This design was run with modified .lib files in place of the original ASAP7 PDK's. Gate delays, capacitances and power were changed (see the excerpt below), so these are not the results of the original ASAP7. The PDK's .lef, .gds and wire RC files are unchanged.

`src/rtl/ifq_pkg.sv`:
```
// Shared types and constants for the instruction-fetch path (IFQ <-> icache_dm).
package ifq_pkg;

  localparam int unsigned ADDR_W         = 32;
  localparam int unsigned LINE_W         = 128;
  localparam int unsigned WORDS_PER_LINE = 4;
  localparam int unsigned OFFSET_W       = 4;
  localparam int unsigned INDEX_W        = 4;
  localparam int unsigned TAG_W          = ADDR_W - INDEX_W - OFFSET_W;

  typedef enum logic [1:0] {
    IDLE,
    REFILL,
    RESPOND
  } icache_state_t;

  // Field view of a fetch address for the default 16-line geometry.
  typedef struct packed {
    logic [TAG_W-1:0]    tag;
    logic [INDEX_W-1:0]  index;
    logic [OFFSET_W-1:0] offset;
  } fetch_addr_t;

  function automatic fetch_addr_t split_addr(input logic [ADDR_W-1:0] addr);
    return fetch_addr_t'(addr);
  endfunction

endpackage

```
`src/rtl/icache_line_store.sv`:
```
// Valid/tag/data arrays for the direct-mapped cache, held in flops.
// Combinational read port, single-line synchronous write port.
module icache_line_store #(
  parameter int unsigned NumLines = 16,
  parameter int unsigned IndexW   = 4,
  parameter int unsigned TagW     = 24,
  parameter int unsigned LineW    = 128
) (
  input  logic              clk_i,
  input  logic              rst_ni,
  input  logic [IndexW-1:0] rd_index_i,
  output logic              rd_valid_o,
  output logic [TagW-1:0]   rd_tag_o,
  output logic [LineW-1:0]  rd_line_o,
  input  logic              we_i,
  input  logic [IndexW-1:0] wr_index_i,
  input  logic [TagW-1:0]   wr_tag_i,
  input  logic [LineW-1:0]  wr_line_i
);

  logic [NumLines-1:0] valid_q;
  logic [TagW-1:0]     tag_q  [NumLines];
  logic [LineW-1:0]    data_q [NumLines];

  // Lookup is purely combinational so a hit can be registered in the request cycle.
  always_comb begin
    rd_valid_o = valid_q[rd_index_i];
    rd_tag_o   = tag_q[rd_index_i];
    rd_line_o  = data_q[rd_index_i];
  end

  // Valid bits are the only state that must be cleared; stale tags/data are masked by them.
  always_ff @(posedge clk_i or negedge rst_ni) begin
    if (!rst_ni) begin
      valid_q <= '0;
    end else if (we_i) begin
      valid_q[wr_index_i] <= 1'b1;
    end
  end

  // Tag and data payload, written together with the valid bit.
  always_ff @(posedge clk_i) begin
    if (we_i) begin
      tag_q[wr_index_i]  <= wr_tag_i;
      data_q[wr_index_i] <= wr_line_i;
    end
  end

endmodule

```
`src/rtl/icache_dm.sv`:
```
// Direct-mapped instruction cache: answers IFQ line fetches, refilling misses from a
// 32-bit memory port in four beats.
module icache_dm
  import ifq_pkg::*;
#(
  parameter int unsigned DATA_WIDTH       = 32,
  parameter int unsigned CACHE_LINE_WIDTH = 128,
  parameter int unsigned NUM_LINES        = 16
) (
  input  logic                        clk,
  input  logic                        rst,
  input  logic [DATA_WIDTH-1:0]       pc_in,
  input  logic                        rd_en,
  input  logic                        abort,
  output logic [CACHE_LINE_WIDTH-1:0] D_out,
  output logic                        d_out_valid,
  output logic                        busy,
  output logic                        mem_req,
  output logic [DATA_WIDTH-1:0]       mem_addr,
  input  logic                        mem_ack,
  input  logic [DATA_WIDTH-1:0]       mem_data,
  output logic [15:0]                 miss_cnt
);

  localparam int unsigned IdxW   = $clog2(NUM_LINES);
  localparam int unsigned TagW   = DATA_WIDTH - IdxW - OFFSET_W;
  localparam int unsigned FillW  = CACHE_LINE_WIDTH - DATA_WIDTH;
  localparam logic [1:0]  LastBeat = 2'(WORDS_PER_LINE - 1);

  icache_state_t               state_q;
  logic [1:0]                  beat_q;
  logic [FillW-1:0]            fill_q;
  logic                        abort_pend_q;
  logic [CACHE_LINE_WIDTH-1:0] dout_q;
  logic                        dout_valid_q;
  logic                        busy_q;
  logic                        mem_req_q;
  logic [DATA_WIDTH-1:0]       mem_addr_q;
  logic [15:0]                 miss_cnt_q;

  logic [IdxW-1:0]             pc_index;
  logic [TagW-1:0]             pc_tag;
  logic                        rd_valid;
  logic [TagW-1:0]             rd_tag;
  logic [CACHE_LINE_WIDTH-1:0] rd_line;
  logic                        hit;
  logic                        beat_done;
  logic                        fill_we;
  logic [CACHE_LINE_WIDTH-1:0] fill_line;
  logic [OFFSET_W-1:0]         unused_pc_offset;

  // Address split and hit detection for the incoming fetch.
  always_comb begin
    pc_index         = pc_in[OFFSET_W+IdxW-1:OFFSET_W];
    pc_tag           = pc_in[DATA_WIDTH-1:OFFSET_W+IdxW];
    unused_pc_offset = pc_in[OFFSET_W-1:0];
    hit              = rd_valid && (rd_tag == pc_tag);
    beat_done        = (state_q == REFILL) && mem_req_q && mem_ack;
    fill_we          = beat_done && (beat_q == LastBeat);
    // The last beat goes straight into the array alongside the three buffered words.
    fill_line        = {mem_data, fill_q};
  end

  icache_line_store #(
    .NumLines (NUM_LINES),
    .IndexW   (IdxW),
    .TagW     (TagW),
    .LineW    (CACHE_LINE_WIDTH)
  ) u_line_store (
    .clk_i      (clk),
    .rst_ni     (rst),
    .rd_index_i (pc_index),
    .rd_valid_o (rd_valid),
    .rd_tag_o   (rd_tag),
    .rd_line_o  (rd_line),
    .we_i       (fill_we),
    .wr_index_i (mem_addr_q[OFFSET_W+IdxW-1:OFFSET_W]),
    .wr_tag_i   (mem_addr_q[DATA_WIDTH-1:OFFSET_W+IdxW]),
    .wr_line_i  (fill_line)
  );

  // Lookup/refill/respond FSM with all outputs registered.
  always_ff @(posedge clk or negedge rst) begin
    if (!rst) begin
      state_q      <= IDLE;
      beat_q       <= '0;
      fill_q       <= '0;
      abort_pend_q <= 1'b0;
      dout_q       <= '0;
      dout_valid_q <= 1'b0;
      busy_q       <= 1'b0;
      mem_req_q    <= 1'b0;
      mem_addr_q   <= '0;
      miss_cnt_q   <= '0;
    end else begin
      dout_valid_q <= 1'b0;
      unique case (state_q)
        IDLE: begin
          abort_pend_q <= 1'b0;
          if (rd_en) begin
            if (hit) begin
              dout_q       <= rd_line;
              dout_valid_q <= 1'b1;
            end else begin
              state_q    <= REFILL;
              busy_q     <= 1'b1;
              miss_cnt_q <= miss_cnt_q + 16'd1;
              beat_q     <= '0;
              mem_addr_q <= {pc_in[DATA_WIDTH-1:OFFSET_W], {OFFSET_W{1'b0}}};
              mem_req_q  <= 1'b1;
            end
          end
        end
        REFILL: begin
          if (abort) begin
            abort_pend_q <= 1'b1;
          end
          if (beat_done) begin
            // Shift words in from the top so word 0 ends up in the low bits.
            fill_q <= {mem_data, fill_q[FillW-1:DATA_WIDTH]};
            beat_q <= beat_q + 2'd1;
            if (beat_q == LastBeat) begin
              mem_req_q    <= 1'b0;
              dout_q       <= fill_line;
              // An abort landing on the final beat cycle also suppresses the response.
              dout_valid_q <= !(abort_pend_q || abort);
              state_q      <= RESPOND;
            end else begin
              mem_addr_q <= mem_addr_q + DATA_WIDTH'(4);
            end
          end
        end
        RESPOND: begin
          state_q      <= IDLE;
          busy_q       <= 1'b0;
          abort_pend_q <= 1'b0;
        end
        default: begin
          state_q <= IDLE;
          busy_q  <= 1'b0;
        end
      endcase
    end
  end

  assign D_out       = dout_q;
  assign d_out_valid = dout_valid_q;
  assign busy        = busy_q;
  assign mem_req     = mem_req_q;
  assign mem_addr    = mem_addr_q;
  assign miss_cnt    = miss_cnt_q;

endmodule

```
`config.mk`:
```
export PLATFORM = asap7
export DESIGN_NAME = icache_dm
export DESIGN_NICKNAME = d
export VERILOG_FILES = /design/src/rtl/ifq_pkg.sv /design/src/rtl/icache_line_store.sv /design/src/rtl/icache_dm.sv
export SDC_FILE = /design/constraint.sdc
export NUM_CORES = 2
export LEC_CHECK = 0
export ABC_AREA = 1
export ABC_CLOCK_PERIOD_IN_PS = 545
export BUFFER_PORTS_ARGS = -buffer_cell BUFx4_ASAP7_75t_R
export CAP_MARGIN = 20
export CORE_MARGIN = 2
export CORE_UTILIZATION = 62
export CORNER = TC
export DETAILED_ROUTE_END_ITERATION = 8
export GPL_ROUTABILITY_DRIVEN = 0
export GPL_TIMING_DRIVEN = 0
export PLACE_DENSITY = 0.88
export SLEW_MARGIN = 20
export SYNTH_ARGS = -nofsm -noshare
export SYNTH_HDL_FRONTEND = slang
export SYNTH_SLANG_ARGS = --single-unit
export TC_NLDM_LIB_FILES = /design/modified/asap7sc7p5t_AO_RVT_TT_nldm_211120.lib /design/modified/asap7sc7p5t_INVBUF_RVT_TT_nldm_220122.lib /design/modified/asap7sc7p5t_OA_RVT_TT_nldm_211120.lib /design/modified/asap7sc7p5t_SIMPLE_RVT_TT_nldm_211120.lib /design/modified/asap7sc7p5t_SEQ_RVT_TT_nldm_220123.lib
```
`constraint.sdc`:
```
# times in ps, capacitances in fF
create_clock -name clk -period 545 [get_ports clk]
set_clock_uncertainty 5 [all_clocks]
set_input_delay 54.5 -clock clk [delete_from_list [all_inputs] [get_ports clk]]
set_output_delay 54.5 -clock clk [all_outputs]
set_load 5 [all_outputs]
```
`asap7_excerpts/config.mk`:
```
# From asap7/config.mk (excerpt)
# The design's config.mk overrides what is set with ?=.
export DONT_USE_CELLS          = *x1p*_ASAP7* *xp*_ASAP7*
export DONT_USE_CELLS          += SDF* ICG*
export IO_PLACER_H             ?= M4
export IO_PLACER_V             ?= M5
export MIN_ROUTING_LAYER       ?= M2
export MIN_CLK_ROUTING_LAYER   ?= M4
export MAX_ROUTING_LAYER       ?= M7
```
`asap7_excerpts/tech.lef`:
```
# From asap7/lef/asap7_tech_1x_201209.lef (excerpt)
LAYER M1
  TYPE ROUTING ;
  DIRECTION VERTICAL ;
  PITCH 0.036 ;
  WIDTH 0.018 ;
END M1
LAYER M2
  TYPE ROUTING ;
  DIRECTION HORIZONTAL ;
  WIDTH 0.018 ;
  PITCH 0.045 0.036 ;
END M2
LAYER M3
  TYPE ROUTING ;
  DIRECTION VERTICAL ;
  PITCH 0.036 ;
  WIDTH 0.018 ;
END M3
LAYER M4
  TYPE ROUTING ;
  DIRECTION HORIZONTAL ;
  PITCH 0.048 ;
  WIDTH 0.024 ;
END M4
LAYER M5
  TYPE ROUTING ;
  DIRECTION VERTICAL ;
  PITCH 0.048 ;
  WIDTH 0.024 ;
END M5
LAYER M6
  TYPE ROUTING ;
  DIRECTION HORIZONTAL ;
  PITCH 0.064 ;
  WIDTH 0.032 ;
END M6
LAYER M7
  TYPE ROUTING ;
  DIRECTION VERTICAL ;
  PITCH 0.064 ;
  WIDTH 0.032 ;
  TYPE ROUTING ;
  DIRECTION VERTICAL ;
END M7
# From asap7/lef/asap7sc7p5t_28_R_1x_220121a.lef (excerpt)
SITE asap7sc7p5t
  CLASS CORE ;
  SIZE 0.054 BY 0.270 ;
END asap7sc7p5t
```
`asap7_excerpts/setRC.tcl`:
```
# From asap7/setRC.tcl (excerpt)
# Resistance in kohm and capacitance in fF, per um of wire. Final timing uses extracted values instead.
set_layer_rc -layer M2 -resistance 4.62311E-02 -capacitance 1.84542E-01
set_layer_rc -layer M3 -resistance 3.63251E-02 -capacitance 1.53955E-01
set_layer_rc -layer M4 -resistance 2.03083E-02 -capacitance 1.89434E-01
set_layer_rc -layer M5 -resistance 1.93005E-02 -capacitance 1.71593E-01
set_layer_rc -layer M6 -resistance 1.18619E-02 -capacitance 1.76146E-01
set_layer_rc -layer M7 -resistance 1.25311E-02 -capacitance 1.47030E-01
set_wire_rc -signal -resistance 3.23151E-02 -capacitance 1.73323E-01
set_wire_rc -clock -resistance 5.13971E-02 -capacitance 1.44549E-01
```
`asap7_excerpts/modified/cells.lib`:
```
/* modified .lib (not the original values) */
/* An excerpt, not the whole library; the values are the modified ones that the flow read. Cells:
   for some kinds of gate, the type with the most instances after synthesis. Some cells of the worst
   setup path after layout are included. Delay tables are given for some arcs of that path, cut to
   the rows and columns near its slews and loads. The other tables are samples, cut to their first
   index points. All files have the units and conditions of the first. Everything else is left out.
   */
/* /design/modified/asap7sc7p5t_AO_RVT_TT_nldm_211120.lib (modified) */
library (asap7sc7p5t_AO_RVT_TT_nldm_211120) {
  delay_model : table_lookup;
  capacitive_load_unit (1,ff);
  leakage_power_unit : "1pW";
  time_unit : "1ps";
  voltage_unit : "1V";
  nom_voltage : 0.7;
  lu_table_template (delay_template_7x7_x1) {
    variable_1 : input_net_transition;
    variable_2 : total_output_net_capacitance;
  }
  power_lut_template (power_template_7x7_x1) {
    variable_1 : input_transition_time;
    variable_2 : total_output_net_capacitance;
  }
  cell (AO21x1_ASAP7_75t_R) {
    area : 0.08748;
    leakage_power () {
      value : 155.306;
    }
    pin (Y) {
      direction : output;
      function : "(A1 * A2) + (B)";
      timing () {
        related_pin : "A2";
        timing_sense : positive_unate;
        timing_type : combinational;
        cell_rise (delay_template_7x7_x1) {
          index_1 ("40, 80");
          index_2 ("0.72, 1.44");
          values ( \
            "16.1498, 18.3061", \
            "19.7041, 21.8916" \
          );
        }
      }
      internal_power () {
        related_pin : "B";
        when : "(!A1 * !A2)";
        rise_power (power_template_7x7_x1) {
          index_1 ("5, 10, 20");
          index_2 ("0.72, 1.44, 2.88");
          values ( \
            "0.114211, 0.118792, 0.122543", \
            "0.109511, 0.113833, 0.117721", \
            "0.104905, 0.108547, 0.113454" \
          );
        }
      }
    }
    pin (A1) {
      direction : input;
      capacitance : 0.539344;
    }
    pin (A2) {
      direction : input;
      capacitance : 0.552919;
    }
    pin (B) {
      direction : input;
      capacitance : 0.553615;
    }
  }
}
/* /design/modified/asap7sc7p5t_INVBUF_RVT_TT_nldm_220122.lib (modified) */
library (asap7sc7p5t_INVBUF_RVT_TT_nldm_211120) {
  lu_table_template (delay_template_7x7_x1) {
    variable_1 : input_net_transition;
    variable_2 : total_output_net_capacitance;
  }
  cell (BUFx2_ASAP7_75t_R) {
    area : 0.0729;
    leakage_power () {
      value : 96.8625;
    }
    pin (Y) {
      direction : output;
      function : "A";
      timing () {
        related_pin : "A";
        timing_sense : positive_unate;
        timing_type : combinational;
        cell_rise (delay_template_7x7_x1) {
          index_1 ("5, 10, 20, 40, 80, 160");
          index_2 ("5.76, 11.52, 23.04");
          values ( \
            "18.0482, 25.9202, 41.4616", \
            "19.299, 27.1241, 42.6484", \
            "21.4439, 29.2671, 44.8235", \
            "25.2436, 33.1003, 48.6167", \
            "30.3382, 38.2371, 53.7902", \
            "37.194, 45.1117, 60.6814" \
          );
        }
      }
    }
    pin (A) {
      direction : input;
      capacitance : 0.571679;
    }
  }
  cell (INVx1_ASAP7_75t_R) {
    area : 0.04374;
    leakage_power () {
      value : 60.879;
    }
    pin (Y) {
      direction : output;
      function : "!A";
      timing () {
        related_pin : "A";
        timing_sense : negative_unate;
        timing_type : combinational;
        cell_fall (delay_template_7x7_x1) {
          index_1 ("20, 40, 80");
          index_2 ("0.72, 1.44, 2.88");
          values ( \
            "6.67003, 8.82704, 12.1451", \
            "8.75754, 11.7629, 16.2249", \
            "11.456, 15.6538, 21.9098" \
          );
        }
      }
    }
    pin (A) {
      direction : input;
      capacitance : 0.60133;
    }
  }
}
/* /design/modified/asap7sc7p5t_OA_RVT_TT_nldm_211120.lib (modified) */
library (asap7sc7p5t_OA_RVT_TT_nldm_211120) {
  lu_table_template (delay_template_7x7_x1) {
    variable_1 : input_net_transition;
    variable_2 : total_output_net_capacitance;
  }
  cell (OA21x2_ASAP7_75t_R) {
    area : 0.10206;
    leakage_power () {
      value : 151.149;
    }
    pin (Y) {
      direction : output;
      function : "(A1 * B) + (A2 * B)";
      timing () {
        related_pin : "A1";
        timing_sense : positive_unate;
        timing_type : combinational;
        cell_rise (delay_template_7x7_x1) {
          index_1 ("5, 10");
          index_2 ("1.44, 2.88, 5.76");
          values ( \
            "15.9865, 18.7817, 23.633", \
            "17.1392, 19.9324, 24.7778" \
          );
        }
      }
    }
    pin (A1) {
      direction : input;
      capacitance : 0.776558;
    }
    pin (A2) {
      direction : input;
      capacitance : 0.818847;
    }
    pin (B) {
      direction : input;
      capacitance : 0.801716;
    }
  }
}
/* /design/modified/asap7sc7p5t_SIMPLE_RVT_TT_nldm_211120.lib (modified) */
library (asap7sc7p5t_SIMPLE_RVT_TT_nldm_211120) {
  lu_table_template (delay_template_7x7_x1) {
    variable_1 : input_net_transition;
    variable_2 : total_output_net_capacitance;
  }
  power_lut_template (power_template_7x7_x1) {
    variable_1 : input_transition_time;
    variable_2 : total_output_net_capacitance;
  }
  cell (AND2x2_ASAP7_75t_R) {
    area : 0.08748;
    pin (Y) {
      direction : output;
      function : "(A * B)";
      timing () {
        related_pin : "B";
        timing_sense : positive_unate;
        timing_type : combinational;
        cell_rise (delay_template_7x7_x1) {
          index_1 ("40, 80");
          index_2 ("1.44, 2.88");
          values ( \
            "18.9706, 21.3537", \
            "23.3514, 25.7605" \
          );
        }
      }
    }
    pin (A) {
      direction : input;
      capacitance : 0.502659;
    }
    pin (B) {
      direction : input;
      capacitance : 0.547375;
    }
  }
  cell (AND3x1_ASAP7_75t_R) {
    area : 0.08748;
    leakage_power () {
      value : 106.806;
    }
    pin (Y) {
      direction : output;
      function : "(A * B * C)";
    }
    pin (A) {
      direction : input;
      capacitance : 0.613345;
    }
    pin (B) {
      direction : input;
      capacitance : 0.575136;
    }
    pin (C) {
      direction : input;
      capacitance : 0.574382;
    }
  }
  cell (NAND2x1_ASAP7_75t_R) {
    area : 0.08748;
    leakage_power () {
      value : 96.7096;
    }
    pin (Y) {
      direction : output;
      function : "(!A) + (!B)";
      timing () {
        related_pin : "A";
        timing_sense : negative_unate;
        timing_type : combinational;
        cell_rise (delay_template_7x7_x1) {
          index_1 ("5, 10, 20");
          index_2 ("0.72, 1.44");
          values ( \
            "7.36774, 9.47232", \
            "8.58567, 10.7593", \
            "11.183, 13.3157" \
          );
        }
      }
    }
    pin (A) {
      direction : input;
      capacitance : 0.990183;
    }
    pin (B) {
      direction : input;
      capacitance : 0.990331;
    }
  }
  cell (NOR2x1_ASAP7_75t_R) {
    area : 0.08748;
    leakage_power () {
      value : 72.2153;
    }
    pin (Y) {
      direction : output;
      function : "(!A * !B)";
      timing () {
        related_pin : "B";
        timing_sense : negative_unate;
        timing_type : combinational;
        cell_rise (delay_template_7x7_x1) {
          index_1 ("10, 20");
          index_2 ("11.52, 23.04");
          values ( \
            "39.5616, 73.5684", \
            "42.005, 75.9134" \
          );
        }
      }
      internal_power () {
        related_pin : "B";
        rise_power (power_template_7x7_x1) {
          index_1 ("5, 10, 20");
          index_2 ("0.72, 1.44, 2.88");
          values ( \
            "0.351245, 0.358129, 0.363075", \
            "0.340109, 0.350701, 0.353639", \
            "0.332463, 0.338107, 0.344378" \
          );
        }
      }
    }
    pin (A) {
      direction : input;
      capacitance : 1.04141;
    }
    pin (B) {
      direction : input;
      capacitance : 1.05787;
    }
  }
  cell (OR2x2_ASAP7_75t_R) {
    area : 0.08748;
    leakage_power () {
      value : 216.268;
    }
    pin (Y) {
      direction : output;
      function : "(A) + (B)";
      timing () {
        related_pin : "A";
        timing_sense : positive_unate;
        timing_type : combinational;
        cell_rise (delay_template_7x7_x1) {
          index_1 ("5, 10");
          index_2 ("1.44, 2.88");
          values ( \
            "13.27, 15.6897", \
            "14.5353, 16.9664" \
          );
        }
      }
    }
    pin (A) {
      direction : input;
      capacitance : 0.496583;
    }
    pin (B) {
      direction : input;
      capacitance : 0.510349;
    }
  }
  cell (TIEHIx1_ASAP7_75t_R) {
    area : 0.04374;
    leakage_power () {
      value : 0.964516;
    }
    pin (H) {
      direction : output;
      function : "1";
    }
  }
  cell (XOR2x2_ASAP7_75t_R) {
    area : 0.16038;
    leakage_power () {
      value : 337.406;
    }
    pin (Y) {
      direction : output;
      function : "(A * !B) + (!A * B)";
      timing () {
        related_pin : "A";
        timing_sense : positive_unate;
        timing_type : combinational;
        when : "!B";
        cell_rise (delay_template_7x7_x1) {
          index_1 ("5, 10, 20");
          index_2 ("1.44, 2.88");
          values ( \
            "18.8138, 22.0046", \
            "19.7991, 22.9876", \
            "21.6259, 24.7996" \
          );
        }
      }
    }
    pin (A) {
      direction : input;
      capacitance : 0.930045;
    }
    pin (B) {
      direction : input;
      capacitance : 0.981751;
    }
  }
}
/* /design/modified/asap7sc7p5t_SEQ_RVT_TT_nldm_220123.lib (modified) */
library (asap7sc7p5t_SEQ_RVT_TT_nldm_220123) {
  lu_table_template (delay_template_7x7) {
    variable_1 : input_net_transition;
    variable_2 : total_output_net_capacitance;
  }
  power_lut_template (passive_power_template_7x1) {
    variable_1 : input_transition_time;
  }
  cell (DFFASRHQNx1_ASAP7_75t_R) {
    area : 0.37908;
    pin (QN) {
      direction : output;
      function : "IQN";
      timing () {
        related_pin : "CLK";
        timing_sense : non_unate;
        timing_type : rising_edge;
        cell_rise (delay_template_7x7) {
          index_1 ("10, 20");
          index_2 ("0.72, 1.44");
          values ( \
            "47.1795, 51.7941", \
            "50.1658, 54.7958" \
          );
        }
      }
    }
    pin (CLK) {
      direction : input;
      capacitance : 0.638801;
    }
    pin (D) {
      direction : input;
      capacitance : 0.775117;
    }
    pin (RESETN) {
      direction : input;
      capacitance : 1.02091;
    }
    pin (SETN) {
      direction : input;
      capacitance : 1.48964;
    }
    ff (IQN,IQNN) {
      clear : "!SETN";
      clocked_on : "CLK";
      next_state : "!D";
      preset : "!RESETN";
    }
  }
  cell (DFFHQNx1_ASAP7_75t_R) {
    area : 0.2916;
    leakage_power () {
      value : 326.227;
    }
    pin (QN) {
      direction : output;
      function : "IQN";
    }
    pin (CLK) {
      direction : input;
      capacitance : 0.655136;
      internal_power () {
        when : "(!D * !QN)";
        fall_power (passive_power_template_7x1) {
          index_1 ("5, 10, 20");
          values ( \
            "0.814849, 0.809975, 0.801599" \
          );
        }
      }
    }
    pin (D) {
      direction : input;
      capacitance : 0.771174;
    }
    ff (IQN,IQNN) {
      clocked_on : "CLK";
      next_state : "!D";
    }
  }
}
```
(results with the modified .lib)
---- Yosys cells after proc, flatten, opt, wreduce, memory -nomap -nowiden ----
Memory sizes are Yosys's and may differ from the RTL's.
Cells that the tools add are included.
Widths: inputs -> output; s select.
word-level totals
  register bits ........................... 296
  RAM bits ................................ 2432
  output and inout bits ................... 179
  word-level logic and storage cells ...... 91
  memories ................................ 2
cells by class
  $add $sub $neg .......................... 3
  magnitude comparators ................... 3
  equal/unequal tests ..................... 11
  mux-type cells .......................... 38
  bitwise gates (word level) .............. 3
  reduce and logical (&&, ||, !) cells .... 20
memories
  memory               words  bits a word  read ports  clocked after Yosys merged registers in  wr ports  line                     RTL
  u_line_store.data_q  16     128          1           0                                        1         icache_line_store.sv:23  logic [LineW-1:0] data_q [NumLines];
  u_line_store.tag_q   16     24           1           0                                        1         icache_line_store.sv:22  logic [TagW-1:0] tag_q [NumLines];
operator list
  cell                   number
  $mux 128               4
  $pmux 128 s2           1
  $mux 32                4
  $pmux 32 s2            1
  $add 32x3->32 const B  1
  $eq 24x24->1           1
  $add 16x1->16 const B  1
  $or 16x16->16          1
  $reduce_and 5->1       3
  $mux 2                 7
  $mux 1                 13
  $ne 2x2->1 const B     6
  $lt 4x5->1 const B     2
  $pmux 1 s2             4
  $pmux 2 s2             2
  $reduce_and 4->1       2
  $reduce_and 3->1       2
  $logic_and 1x1->1      5
  $bmux 1 s4             1
  $demux 1 s4            1
  $eq 2x2->1 const B     2
  $ge 4x1->1 const B     1
  $reduce_and 2->1       2
  $reduce_bool 2->1      2
  8 further kinds        9

---- Longest topological paths before layout ----
  depth after elaboration ................. 6
  gate-level depth with buffers ........... 20

---- Hierarchy ----
A second synthesis with hierarchy kept.
unflattened totals
  cell total of the unflattened synthesis .. 15385
  area, all modules ....................... 1994.559 um2
modules (own cells, without submodules)
  module             times used  cells an instance  area an instance (um2)
  icache_line_store  1           13570              1749.687
  icache_dm          1           1815               244.871

---- Worst setup path before layout ----
Ideal clock, no wire load.
  kind .................................... input to register
  start ................................... in pc_in[5]
  end ..................................... reg dout_q[0], in the netlist D_out[0]
  setup time .............................. 16.9 ps
  arrival ................................. 280.2 ps
  required time ........................... 523.1 ps
  path slack .............................. 242.9 ps
  stages .................................. 18
  buffers on the path ..................... 5
  cell sequence ........................... BUFx6f -> INVx4 -> BUFx6f -> BUFx3 -> OR3x1 -> NAND2x1 -> AOI21x1 -> NOR2x1 -> NOR3x1 -> NAND2x1 -> NOR2x1 -> NAND2x1 -> NOR2x2 -> AO21x2 -> AND2x4 -> BUFx12f -> BUFx12f -> AOI21x1
between the ends
  cells in the longest elaborated chain, start to end .. 5
ends and longest elaborated chain
  what                                                line                                      RTL
  start: declaration                                  icache_dm.sv:12                           input logic [DATA_WIDTH-1:0] pc_in,
  $mem_v2 16x24 / $bmux 1 s4 (equally long branches)  n/a
  $eq 24x24->1 / $mux 1 (equally long branches)       icache_dm.sv:57, icache_line_store.sv:27
  $logic_and 1x1->1                                   icache_dm.sv:57                           hit = rd_valid && (rd_tag == pc_tag);
  $ne 2x2->1 (no line)                                n/a
  $reduce_and 5->1 (no line)                          n/a
  end signal: assignment                              icache_dm.sv:102                          dout_q <= rd_line;
  end signal: assignment                              icache_dm.sv:124                          dout_q <= fill_line;
  end: declaration                                    icache_dm.sv:34                           logic [CACHE_LINE_WIDTH-1:0] dout_q;
Several ways; a longest one is shown, not always the timed one. The select of a mux whose other input is x is not followed.
A chain may end at the register's enable or synchronous reset.

---- Final worst setup path ----
  start ................................... reg state_q[1]
  end ..................................... mem u_line_store.data_q[0][49]
between the ends
  cells in the longest elaborated chain, start to end .. 6
ends and longest elaborated chain
  what                             line                     RTL
  start: declaration               icache_dm.sv:30          icache_state_t state_q;
  start signal: assignment         icache_dm.sv:85          state_q <= IDLE;
  start signal: assignment         icache_dm.sv:105         state_q <= REFILL;
  start signal: assignment         icache_dm.sv:127         state_q <= RESPOND;
  $eq 2x1->1                       icache_dm.sv:58          beat_done = (state_q == REFILL) && mem_req_q && mem_ack;
  $logic_and 1x1->1 (2 in series)  icache_dm.sv:58
  $logic_and 1x1->1                icache_dm.sv:59          fill_we = beat_done && (beat_q == LastBeat);
  $mux 1                           icache_line_store.sv:43  if (we_i) begin
  $mux 1 (implied by the code)     icache_line_store.sv:45  data_q[wr_index_i] <= wr_line_i;
  end: declaration                 icache_line_store.sv:23
Every way passes these cells.

---- The excerpt's cells in the synthesized netlist ----
cells by type
  cell              number  area (um2)
  AO21x1            4048    354.119
  NOR2x1            2591    226.661
  DFFHQNx1          2432    709.171
  BUFx2             1260    91.854
  INVx1             935     40.897
  NAND2x1           322     28.169
  DFFASRHQNx1       294     111.450
  OA21x2            237     24.188
  AND3x1            223     19.508
  AND2x2            218     19.071
  OR2x2             136     11.897
  XOR2x2            25      4.010
  TIEHIx1           1       0.044
  other types (27)  1639    198.128
  total             14361   1839.165

---- Cell delays on the worst setup path of the routed design ----
With extracted wires. A load is pins plus wire; the timer also models wire resistance, so a delay can differ from the table's value at that load.
start of the path
  kind .................................... register to register
  launch clock arrival .................... 93.2 ps
arcs
  cell         arc        edge in and out  input wire delay (ps)  slew at the input (ps)  fanout  load (fF)  arc delay (ps)  arrival at the output (ps)
  DFFASRHQNx1  CLK to QN  rise to rise     0.0                    14.5                    1       0.59       47.7            140.9
  BUFx2        A to Y     rise to rise     0.0                    15.4                    8       12.88      28.7            169.6
  INVx1        A to Y     rise to fall     3.2                    44.8                    1       1.25       11.4            184.2
  NOR2x1       B to Y     fall to rise     0.1                    12.5                    10      13.44      42.4            226.7
  AND3x1       A to Y     rise to rise     0.4                    98.3                    8       7.77       44.0            271.0
  AND2x2       B to Y     rise to rise     3.1                    52.4                    2       1.70       20.7            294.8
  BUFx2        A to Y     rise to rise     0.0                    9.1                     10      14.86      29.3            324.2
  AND3x1       A to Y     rise to rise     0.7                    50.9                    1       0.72       21.2            346.1
  BUFx2        A to Y     rise to rise     0.1                    8.8                     10      21.74      35.2            381.4
  BUFx2        A to Y     rise to rise     12.1                   81.9                    10      21.86      46.0            439.4
  BUFx2        A to Y     rise to rise     10.3                   81.3                    10      18.25      42.6            492.3
  AO21x1       A2 to Y    rise to rise     10.4                   70.0                    1       0.84       19.2            521.9
at the end point
  arrival ................................. 521.9 ps
  required time ........................... 617.3 ps
  path slack .............................. 95.4 ps

(results with the modified .lib)
==> out/metrics.cfg <==
[synth]
avgSynthCellArea_um2 = 0.1281
synth_top_flop_cell = DFFHQNx1
netlist_instances = 14361
synth_seq_cells = 2726
synthAdderAreaFrac_pct = 0
synth_comb_area_leader = compound AO/OA/AOI/OAI gates
synth_area_um2 = 1839
yosys.area_share.xor_xnor_pct = 0.2180
synth_compound_area_share_pct = 30.18
ys_warn_count = 1
synth-simple-area-share_pct = 17.03
netlist-cell-type-count = 40
yosysSeqAreaShare_pct = 44.62
ys_async_sr_fraction_pct = 10.79

[detailed_routing]
routed_wl_um = 60240
ant_nets = 0
drt_iter0_markers = 4146
drtPass1Iterations = 5
drt-m2-wl_um = 15700
route.m4.wl_um = 13580
wl_per_cell_um = 3.769
drc = 0
wl_m3_um = 26890
vias = 144798
viasPerCell = 9.060

[hold_path]
hold_end = mem_addr[29]
min_from = pc_in[29]
min_path_cells = 7
hp-class = input port to flop

[setup_path]
crit_arrival_ps = 522
reg2reg_depth = 11
path_max_fanout = 10
rrSetupSlack_ps = 95
r2r_end = u_line_store.data_q[0][49]
r2r_start = state_q[1]
worstPathRequired_ps = 617
endpoint_kind = flop
worst-setup-path-type = flop to flop
start_kind = flop

[clocking]
cts_tree = built
clock-root-buffer = BUFx16f
clk_latency_ps = 98
clk_pin_slew_ps = 17
htree_levels = 4
cts_sinks = 2726
clockBufferDepth = 4
hold_buffers = 236
cts_setup_buffers = 0
cts_buffers = 157

[timing]
slew_headroom_pct = 4.178
setup_viol = 0
min_period_ps = 449.6
grt_setup_unrepaired = no
tightest_slew_ps = 306.6
setup_ws_ps = 95.39
finalSetupTns_ps = 0
fin_crit_sh_pct = 82.50
timing.fmax_mhz = 2224
fin_hold_ws_ps = 15.83
slew_violations = 0
finalHoldViolCount = 0

[die]
num_rows = 201
core_um2 = 2951
ios = 248
die_h_um = 58.46
fp.dieArea_um2 = 3418
chipWidth_um = 58.46
start_util_pct = 62.32

[finish]
drive_gt1_share_pct = 17.70
seq_area_um2 = 820.6
multi_input_area_um2 = 872.2
area_delta_synth_final_pct = 8.583
post-route-cell-area_um2 = 1997
fillCellCount = 14041
final_nets = 15334
final_cell_count_no_fill = 15982
antenna_cells = 0

[placement]
place_ws_ps = 99.02
placed_area_um2 = 1893
place_inst = 15472
io_buffers = 208
post-dp-hpwl_um = 42920

[power_and_ir_drop]
p_per_area_nw_per_um2 = 18060
ir_drop_uv = 8812
leakagePower_nw = 1907

[grt]
grt_pass1_vias = 121678
grt-ovfl-total = 0
grt_max_degree = 72
grt.total_usage_pct = 20.17
grt_pass1_wl_um = 82210

[status]
outcome = finished, final reports clean

[job]
cap_violations = 0

==> layout by cell type (no fill, tap or decap), types with 3 or more instances in the layout <==
master / synthesis / final
INVx6: 0 / 8
BUFx3: 73 / 89
XOR2x2: 25 / 25
BUFx12f: 16 / 16
BUFx6f: 14 / 16
OR2x2: 136 / 136
AOI21x1: 1019 / 1019
BUFx10: 0 / 19
OA211x2: 4 / 4
NAND2x1: 322 / 322
BUFx4f: 5 / 6
OR3x1: 13 / 13
OA21x2: 237 / 237
AND3x1: 223 / 223
DFFASRHQNx1: 294 / 294
TIEHIx1: 1 / 294
AND2x2: 218 / 218
BUFx2: 1260 / 1503
OAI21x1: 25 / 25
BUFx4: 0 / 207
INVx4: 1 / 11
AOI22x1: 30 / 30
NAND3x1: 33 / 33
INVx2: 3 / 6
AO31x2: 5 / 5
DFFHQNx1: 2432 / 2432
AO21x1: 4048 / 4048
BUFx16f: 0 / 21
BUFx24: 0 / 161
AND4x1: 5 / 5
INVx1: 935 / 938
INVx3: 0 / 18
AO221x1: 128 / 128
NOR2x1: 2591 / 2591
BUFx8: 0 / 3
AO32x1: 251 / 251
==> synth_stat cells, types with 2 or more instances <==
master | instances | area, um^2
AND4x1 | 5 | 0.5103
NOR2x1 | 2591 | 226.7
NOR2x2 | 2 | 0.2916
AOI22x1 | 30 | 4.374
XOR2x2 | 25 | 4.010
AOI211x1 | 2 | 0.3499
BUFx4f | 5 | 0.5832
OAI21x1 | 25 | 2.916
DFFASRHQNx1 | 294 | 111.4
AND2x2 | 218 | 19.07
NAND2x1 | 322 | 28.17
OR3x1 | 13 | 1.137
INVx1 | 935 | 40.90
AO32x1 | 251 | 29.28
BUFx6f | 14 | 2.041
BUFx12f | 16 | 4.199
OA21x2 | 237 | 24.19
NAND3x1 | 33 | 5.293
OA211x2 | 4 | 0.4666
BUFx3 | 73 | 6.386
AO31x2 | 5 | 1.166
BUFx2 | 1260 | 91.85
AOI21x1 | 1019 | 118.9
AO221x1 | 128 | 18.66
OR2x2 | 136 | 11.90
DFFHQNx1 | 2432 | 709.2
AND3x1 | 223 | 19.51
NOR3x1 | 2 | 0.3208
AO21x1 | 4048 | 354.1
INVx2 | 3 | 0.1750
==> metrics by stage <==
| stage | utilization, % | power [mW] |
|---|---|---|
| 2_1_floorplan | - | 25.46 |
| 3_3_place_gp | 64.07 | 27.32 |
| 3_5_place_dp | 64.14 | 27.46 |
| 4_1_cts | 67.63 | 35.78 |
| 5_1_grt | 67.67 | 36.48 |
| 6_report | 67.67 | 36.06 |
==> cell families (layout without fill, tap and decap cells) <==
| family | after synthesis | in the layout |
|---|---|---|
| AND/OR/NAND/NOR | 3548 | 3548 |
| buffers and inverters | 2307 | 3029 |
| flip-flops | 2726 | 2726 |
| XOR/XNOR | 25 | 25 |
| AO/OA/AOI/OAI | 5753 | 5753 |
| other | 2 | 296 |
==> flip-flops by register name, summed over array words and instances (netlist names), 2 cells and up <==
register,flops
u_line_store.data_q,2048
u_line_store.tag_q,384
D_out,128
fill_q,96
mem_addr,30
miss_cnt,16
u_line_store.valid_q,16
beat_q,2
state_q,2
==> report_power, final <==
| group | internal, mW | switching [mW] |
|---|---|---|
| sequential | 14.6 | 1.84 |
| combinational | 6.06 | 5.07 |
| clock | 5.74 | 2.70 |
==> per-layer routing <==
metal | track usage (%) | vias up | share of wire [%]
M1 | - | 49235 | -
M2 | 41.51 | 76201 | 26
M3 | 38.59 | 17091 | 45
M4 | 11.71 | 2067 | 23
M5 | 7.705 | 188 | 6.3
M6 | 0.1958 | 16 | 0.32
M7 | 0.1656 | - | 0.12
==> cell type report <==
type	count	area share, %
Buffer	1368	5.261
Clock buffer	224	4.043
Clock inverter	47	0.2460
Inverter	939	2.061
Multi-Input combinational cell	9326	43.68
Sequential cell	2726	41.09
Tap cell	605	0.8834
Tie cell	296	0.6483
Timing Repair Buffer	451	2.088
==> worst max-delay path by stage <==
stage          startpoint                          to  slack (ps)  cells after the start
6_report       state_q[1]  u_line_store.data_q[0][49]          95                     11
5_1_grt        state_q[1]  u_line_store.data_q[0][54]         110                     11
4_1_cts        state_q[1]  u_line_store.data_q[0][49]         122                     11
3_5_place_dp     pc_in[4]                  D_out[113]          99                     19
3_3_place_gp     pc_in[4]                  D_out[113]         106                     19
2_1_floorplan    pc_in[5]                    D_out[0]         243                     18
==> critical path, cell delays in order (launching register included) <==
cell	delay, ps
DFFASRHQNx1	48
BUFx2	29
INVx1	11
NOR2x1	42
AND3x1	44
AND2x2	21
BUFx2	29
AND3x1	21
BUFx2	35
BUFx2	46
BUFx2	43
AO21x1	19
(Power assumes the default switching activity.)
